===== src/rtl/px_ss_csr_bank_pkg.sv =====
// Shared definitions for the pixel-subsampler CSR bank: response codes,
// APPLY register layout and the word-address decoder.
package px_ss_csr_bank_pkg;

    localparam logic [1:0] RESP_OKAY   = 2'b00;
    localparam logic [1:0] RESP_SLVERR = 2'b10;

    localparam int APPLY_REQ_BIT  = 0;
    localparam int APPLY_MODE_BIT = 1;
    localparam int APPLY_PEND_BIT = 2;

    // 64 control + APPLY + 64 status indices fit in 8 bits
    localparam int IDX_W = 8;

    typedef struct packed {
        logic             hit;
        logic [IDX_W-1:0] idx;
    } addr_dec_t;

    function automatic addr_dec_t addr_decode(input logic [31:0] addr,
                                              input logic [31:0] base,
                                              input int unsigned nregs);
        addr_dec_t   d;
        logic [31:0] off;
        off   = addr - base;
        d.idx = off[IDX_W+1:2];
        d.hit = (addr >= base) && ({2'b00, off[31:2]} < nregs);
        return d;
    endfunction

endpackage


===== src/rtl/px_ss_axil_fe.sv =====
// AXI4-Lite front end: independent AW/W capture, single-cycle write commit,
// registered read response. Register storage lives in the parent.
module px_ss_axil_fe
    import px_ss_csr_bank_pkg::*;
#(
    parameter logic [31:0] BASE_ADDR = 32'h0000_0000,
    parameter int unsigned NREGS     = 9
) (
    input  logic             clk_i,
    input  logic             rst_i,
    input  logic [31:0]      csr_awaddr,
    input  logic             csr_awvalid,
    output logic             csr_awready,
    input  logic [31:0]      csr_wdata,
    input  logic [3:0]       csr_wstrb,
    input  logic             csr_wvalid,
    output logic             csr_wready,
    output logic [1:0]       csr_bresp,
    output logic             csr_bvalid,
    input  logic             csr_bready,
    input  logic [31:0]      csr_araddr,
    input  logic             csr_arvalid,
    output logic             csr_arready,
    output logic [31:0]      csr_rdata,
    output logic [1:0]       csr_rresp,
    output logic             csr_rvalid,
    input  logic             csr_rready,
    output logic             wr_en,
    output logic             wr_hit,
    output logic [IDX_W-1:0] wr_idx,
    output logic [31:0]      wr_data,
    output logic [3:0]       wr_strb,
    output logic             rd_hit,
    output logic [IDX_W-1:0] rd_idx,
    input  logic [31:0]      rd_data,
    input  logic [1:0]       rd_resp
);

    logic        aw_held;
    logic        w_held;
    logic [31:0] awaddr_q;
    logic [31:0] wdata_q;
    logic [3:0]  wstrb_q;
    logic        aw_hs;
    logic        w_hs;
    logic        ar_hs;
    logic [31:0] wr_addr;
    addr_dec_t   wr_dec;
    addr_dec_t   rd_dec;

    assign csr_awready = !aw_held && !csr_bvalid;
    assign csr_wready  = !w_held && !csr_bvalid;
    assign csr_arready = !csr_rvalid;

    assign aw_hs = csr_awvalid && csr_awready;
    assign w_hs  = csr_wvalid && csr_wready;
    assign ar_hs = csr_arvalid && csr_arready;

    // A channel arriving this cycle is used directly so a joint AW+W
    // handshake commits without first parking in the holding registers.
    assign wr_en   = (aw_held || aw_hs) && (w_held || w_hs);
    assign wr_addr = aw_held ? awaddr_q : csr_awaddr;
    assign wr_data = w_held ? wdata_q : csr_wdata;
    assign wr_strb = w_held ? wstrb_q : csr_wstrb;

    assign wr_dec = addr_decode(wr_addr, BASE_ADDR, NREGS);
    assign wr_hit = wr_dec.hit;
    assign wr_idx = wr_dec.idx;

    assign rd_dec = addr_decode(csr_araddr, BASE_ADDR, NREGS);
    assign rd_hit = rd_dec.hit;
    assign rd_idx = rd_dec.idx;

    always_ff @(posedge clk_i or negedge rst_i) begin
        if (!rst_i) begin
            aw_held    <= 1'b0;
            w_held     <= 1'b0;
            awaddr_q   <= '0;
            wdata_q    <= '0;
            wstrb_q    <= '0;
            csr_bvalid <= 1'b0;
            csr_bresp  <= RESP_OKAY;
        end else begin
            if (csr_bvalid && csr_bready) begin
                csr_bvalid <= 1'b0;
                csr_bresp  <= RESP_OKAY;
            end
            if (wr_en) begin
                aw_held    <= 1'b0;
                w_held     <= 1'b0;
                csr_bvalid <= 1'b1;
                csr_bresp  <= wr_hit ? RESP_OKAY : RESP_SLVERR;
            end else begin
                if (aw_hs) begin
                    aw_held  <= 1'b1;
                    awaddr_q <= csr_awaddr;
                end
                if (w_hs) begin
                    w_held  <= 1'b1;
                    wdata_q <= csr_wdata;
                    wstrb_q <= csr_wstrb;
                end
            end
        end
    end

    always_ff @(posedge clk_i or negedge rst_i) begin
        if (!rst_i) begin
            csr_rvalid <= 1'b0;
            csr_rdata  <= '0;
            csr_rresp  <= RESP_OKAY;
        end else if (ar_hs) begin
            csr_rvalid <= 1'b1;
            csr_rdata  <= rd_data;
            csr_rresp  <= rd_resp;
        end else if (csr_rvalid && csr_rready) begin
            csr_rvalid <= 1'b0;
            csr_rdata  <= '0;
            csr_rresp  <= RESP_OKAY;
        end
    end

endmodule


===== src/rtl/px_ss_csr_bank.sv =====
// CSR bank top: shadowed control registers, APPLY (immediate or
// start-of-frame synchronous) into the active set, and the read mux.
module px_ss_csr_bank
    import px_ss_csr_bank_pkg::*;
#(
    parameter logic [31:0] BASE_ADDR = 32'h0000_0000,
    parameter int unsigned CTRL_CNT  = 6,
    parameter int unsigned STAT_CNT  = 2,
    parameter int unsigned REG_W     = 16
) (
    input  logic                                clk_i,
    input  logic                                rst_i,
    input  logic [31:0]                         csr_awaddr,
    input  logic                                csr_awvalid,
    output logic                                csr_awready,
    input  logic [31:0]                         csr_wdata,
    input  logic [3:0]                          csr_wstrb,
    input  logic                                csr_wvalid,
    output logic                                csr_wready,
    output logic [1:0]                          csr_bresp,
    output logic                                csr_bvalid,
    input  logic                                csr_bready,
    input  logic [31:0]                         csr_araddr,
    input  logic                                csr_arvalid,
    output logic                                csr_arready,
    output logic [31:0]                         csr_rdata,
    output logic [1:0]                          csr_rresp,
    output logic                                csr_rvalid,
    input  logic                                csr_rready,
    input  logic                                sof_i,
    input  logic [(STAT_CNT>0?STAT_CNT:1)*32-1:0] stat_i,
    output logic [CTRL_CNT*REG_W-1:0]           ctrl_o,
    output logic                                apply_stb_o
);

    localparam int unsigned      NREGS     = CTRL_CNT + 1 + STAT_CNT;
    localparam logic [IDX_W-1:0] APPLY_IDX = IDX_W'(CTRL_CNT);

    logic             wr_en;
    logic             wr_hit;
    logic [IDX_W-1:0] wr_idx;
    logic [31:0]      wr_data;
    logic [3:0]       wr_strb;
    logic             rd_hit;
    logic [IDX_W-1:0] rd_idx;
    logic [31:0]      rd_data;
    logic [1:0]       rd_resp;

    logic [REG_W-1:0] shadow [CTRL_CNT];
    logic [REG_W-1:0] active [CTRL_CNT];
    logic [REG_W-1:0] wmask;
    logic             mode;
    logic             pending;
    logic             imm_q;
    logic             apply_wr;
    logic             apply_req;
    logic             apply_go;
    logic             unused_in;

    px_ss_axil_fe #(
        .BASE_ADDR (BASE_ADDR),
        .NREGS     (NREGS)
    ) u_fe (
        .clk_i       (clk_i),
        .rst_i       (rst_i),
        .csr_awaddr  (csr_awaddr),
        .csr_awvalid (csr_awvalid),
        .csr_awready (csr_awready),
        .csr_wdata   (csr_wdata),
        .csr_wstrb   (csr_wstrb),
        .csr_wvalid  (csr_wvalid),
        .csr_wready  (csr_wready),
        .csr_bresp   (csr_bresp),
        .csr_bvalid  (csr_bvalid),
        .csr_bready  (csr_bready),
        .csr_araddr  (csr_araddr),
        .csr_arvalid (csr_arvalid),
        .csr_arready (csr_arready),
        .csr_rdata   (csr_rdata),
        .csr_rresp   (csr_rresp),
        .csr_rvalid  (csr_rvalid),
        .csr_rready  (csr_rready),
        .wr_en       (wr_en),
        .wr_hit      (wr_hit),
        .wr_idx      (wr_idx),
        .wr_data     (wr_data),
        .wr_strb     (wr_strb),
        .rd_hit      (rd_hit),
        .rd_idx      (rd_idx),
        .rd_data     (rd_data),
        .rd_resp     (rd_resp)
    );

    // Bits above REG_W and unused status lanes are intentionally dropped
    assign unused_in = ^{wr_data, wr_strb, stat_i};

    always_comb begin
        wmask = '0;
        for (int b = 0; b < REG_W; b++) wmask[b] = wr_strb[b/8];
    end

    assign apply_wr  = wr_en && wr_hit && (wr_idx == APPLY_IDX) && wr_strb[0];
    assign apply_req = apply_wr && wr_data[APPLY_REQ_BIT] && !pending;
    assign apply_go  = imm_q || (pending && sof_i);

    always_ff @(posedge clk_i or negedge rst_i) begin
        if (!rst_i) begin
            for (int i = 0; i < CTRL_CNT; i++) begin
                shadow[i] <= '0;
                active[i] <= '0;
            end
        end else begin
            for (int i = 0; i < CTRL_CNT; i++) begin
                if (wr_en && wr_hit && (wr_idx == IDX_W'(i)))
                    shadow[i] <= (shadow[i] & ~wmask) | (wr_data[REG_W-1:0] & wmask);
                // Non-blocking copy takes the pre-write shadow on a same-cycle write
                if (apply_go)
                    active[i] <= shadow[i];
            end
        end
    end

    // A sof_i during the commit cycle is not seen: pending is still 0 then
    always_ff @(posedge clk_i or negedge rst_i) begin
        if (!rst_i) begin
            mode        <= 1'b0;
            pending     <= 1'b0;
            imm_q       <= 1'b0;
            apply_stb_o <= 1'b0;
        end else begin
            if (apply_wr)
                mode <= wr_data[APPLY_MODE_BIT];
            imm_q <= apply_req && !wr_data[APPLY_MODE_BIT];
            if (apply_req && wr_data[APPLY_MODE_BIT])
                pending <= 1'b1;
            else if (pending && sof_i)
                pending <= 1'b0;
            apply_stb_o <= apply_go;
        end
    end

    for (genvar g = 0; g < CTRL_CNT; g++) begin : g_ctrl
        assign ctrl_o[g*REG_W +: REG_W] = active[g];
    end

    always_comb begin
        rd_data = '0;
        if (rd_hit) begin
            for (int i = 0; i < CTRL_CNT; i++)
                if (rd_idx == IDX_W'(i)) rd_data = 32'(shadow[i]);
            if (rd_idx == APPLY_IDX) begin
                rd_data[APPLY_MODE_BIT] = mode;
                rd_data[APPLY_PEND_BIT] = pending;
            end
            for (int s = 0; s < STAT_CNT; s++)
                if (rd_idx == IDX_W'(CTRL_CNT + 1 + s)) rd_data = stat_i[s*32 +: 32];
        end
    end

    assign rd_resp = rd_hit ? RESP_OKAY : RESP_SLVERR;

endmodule


===== config.mk =====
export PLATFORM = ihp-sg13g2
export DESIGN_NAME = px_ss_csr_bank
export DESIGN_NICKNAME = d
export VERILOG_FILES = /design/src/rtl/px_ss_csr_bank_pkg.sv /design/src/rtl/px_ss_axil_fe.sv /design/src/rtl/px_ss_csr_bank.sv
export SDC_FILE = /design/constraint.sdc
export NUM_CORES = 1
export LEC_CHECK = 0
export BUFFER_PORTS_ARGS = -buffer_cell sg13g2_buf_1
export CORE_ASPECT_RATIO = 0.5
export CORE_MARGIN = 24
export CORE_UTILIZATION = 50
export DETAILED_ROUTE_END_ITERATION = 16
export PLACE_DENSITY = 0.89
export SYNTH_ARGS = -nofsm -noshare
export SYNTH_HDL_FRONTEND = slang
export SYNTH_HIERARCHICAL = 1
export SYNTH_SLANG_ARGS = --single-unit
export TNS_END_PERCENT = 20

===== constraint.sdc =====
create_clock -name clk_i -period 1.58 [get_ports clk_i]
set_input_delay 0.237 -clock clk_i [delete_from_list [all_inputs] [get_ports clk_i]]
set_output_delay 0.237 -clock clk_i [all_outputs]
set_load 0.05 [all_outputs]

==> flow_summary.json <==
{
  "first_pass_iters": 5,
  "final_area_um2": 28940,
  "setup_viol": 99,
  "clk_pin_slew_worst_paths_ns": 0.03,
  "antennaDiodeCount": 0,
  "layout.nets": 1647,
  "rsz0062_at_grt": "yes",
  "finalMaxSlewViolations": 0,
  "crit_path_start_kind": "flop",
  "dr_total_vias": 10950,
  "critPathCaptureType": "flop",
  "postRouteWirelength_um": 65670,
  "ys_warn_count": 4,
  "root_buffer": "buf_16",
  "grt_max_degree": 9,
  "cp_max_fo": 8,
  "syn_area_um2": 23230,
  "drv_fanout": 0,
  "clk_latency_ns": 0.27,
  "clock_path_buffers": 3,
  "place.gp.congestion": 0.5792,
  "areaGrowthSynthToFinish_pct": 24.55,
  "p_leak_nw": 1262,
  "numPortBuffers": 286,
  "hold_viol": 0,
  "placementRows": 39,
  "clock.fmax_mhz": 529.9,
  "hpwl_um": 45860,
  "n_fill_cell": 1838,
  "hold_path_class": "in2reg",
  "outcome": "finished with violations",
  "nWellTaps": 0,
  "cp.arrival_ns": 2.03,
  "antenna_found_initial": 0,
  "grt_pass1_vias": 10814,
  "drtIter0Drc": 996,
  "cp.required_ns": 1.72,
  "grt_pass1_wl_um": 93440,
  "grtUsageTotal_pct": 11.68,
  "clock-skew-final_ns": 0.01308,
  "dp_slack_ns": -0.4796,
  "syn_nets": 1173,
  "die-area_um2": 70720,
  "worst_slew_pin_slew_ns": 0.3060,
  "cts_tree": "done",
  "synth_cells": 1001,
  "period_share_pct": 119.4,
  "relSlewSlack_pct": 87.80,
  "min_period_ns": 1.887,
  "overflow": 0,
  "power_mw": 20.04,
  "worst_slack_ns": -0.3070,
  "peakVddDrop_mv": 11.81,
  "crit_type": "reg2reg",
  "cts_buffers": 45,
  "die_w_um": 352.9,
  "drc": 0,
  "wire_per_inst_um": 44.43,
  "h-tree-depth": 3,
  "clock_sinks": 283,
  "ctsHoldBuffers": 0,
  "pin_count": 310,
  "drive_above_1_share_pct": 9.066,
  "via_per_inst": 7.409,
  "place_area_um2": 26440,
  "maxCapViolations": 0,
  "power_density_nw_per_um2": 692.4,
  "initial_core_util_pct": 51.71,
  "syn_avg_cell_area_um2": 23.21,
  "coreArea_um2": 44930,
  "die-height_um": 200.4,
  "failed_checks": "negative setup slack",
  "ant_nets": 0
}
-- critical path: stages, from the launching register on --
cell      delay [ns]
dfrbpq_2        0.19
buf_1           0.09
buf_2           0.13
nor3_1          0.12
a21oi_1         0.05
or2_1           0.11
a221oi_1        0.14
buf_2           0.13
nand2_2         0.08
buf_2           0.10
nor2_2          0.06
nand2_2         0.13
nand2b_2        0.18
buf_8           0.11
mux2_1          0.15
-- state kept, by name (all words and copies together), names as in the netlist --
register,flops
apply_stb_o,1
ctrl_o,96
imm_q,1
mode,1
pending,1
shadow,96
u_fe/aw_held,1
u_fe/awaddr_q,30
u_fe/csr_bresp,1
u_fe/csr_bvalid,1
u_fe/csr_rdata,32
u_fe/csr_rresp,2
u_fe/csr_rvalid,1
u_fe/w_held,1
u_fe/wdata_q,16
u_fe/wstrb_q,2
-- layout by cell type, fill, tap and decap left out, types with 3 or more instances in the layout --
master and n:
a21oi_1 22, a221oi_1 4, a22oi_1 76, and2_1 8
and3_1 4, buf_1 452, buf_16 50, buf_2 32
buf_4 3, buf_8 20, dfrbpq_1 282, inv_1 45
mux2_1 291, mux4_1 5, nand2_1 12, nand2_2 6
nand2b_2 3, nand3_1 15, nand3b_1 4, nand4_1 8
nor2_1 37, nor2_2 8, nor2b_1 12, nor3_1 20
nor3_2 3, nor4_1 12, nor4_2 6, o21ai_1 20
or2_1 6
-- layout make-up --
type | count | area [um2] | share of cell area [%]
clock buffers | 50 | 2268 | 7.837
inverters | 45 | 244.9 | 0.8464
multi-input cells | 591 | 8459 | 29.23
flip-flops and latches | 283 | 13870 | 47.92
tie cells | 2 | 14.52 | 0.05016
repair buffers | 507 | 4086 | 14.12
-- per-layer routing --
layer	wire, um	vias to the layer above	track usage, %
Metal2	33990	5395	30.81
Metal3	25720	742	16.33
Metal1	-	4786	-
Metal5	184	-	0
Metal4	5766	27	1.537
-- per-stage QoR --
stage / instances / util, % / TNS (ns) / hold WS (ns)
after floorplan: 1001 / - / -0.1485 / 0.2620
after detailed placement: 1421 / 58.85 / -38.51 / 0.2891
after global placement: 1421 / 58.85 / -30.35 / 0.2757
final: 1478 / 64.40 / -22.28 / 0.1406
after CTS: 1474 / 64.17 / -15.70 / 0.1090
after global routing: 1478 / 64.40 / -28.93 / 0.1132
-- report_power, final --
group	total [mW]	switching (mW)	internal, mW
Sequential	10.9	0.267	10.6
Clock	6.95	2.34	4.60
Combinational	2.20	1.22	0.985
-- repair_timing --
action / in CTS / in global routing
pin swaps: 8 / 9
resized for setup: 22 / 11
endpoints found under the setup margin: 99 / 99
setup buffers: 3 / 4
-- path summary, 6_finish.rpt --
| kind | from | end | slack (ns) | cells after the start |
|---|---|---|---|---|
| max in group asynchronous | rst_i | shadow[2] | 0.63 | 4 |
| setup / recovery | u_fe/aw_held | shadow[78] | -0.31 | 14 |
| min in group asynchronous | rst_i | ctrl_o[29] | 0.36 | 2 |
| hold / removal | csr_bready | u_fe/csr_bvalid | 0.14 | 2 |
| setup reg to reg | u_fe/aw_held | shadow[78] | -0.31 | 14 |
| hold reg to reg | u_fe/csr_rdata[28] | u_fe/csr_rdata[28] | 0.30 | 2 |
(Power assumes the default switching activity.)
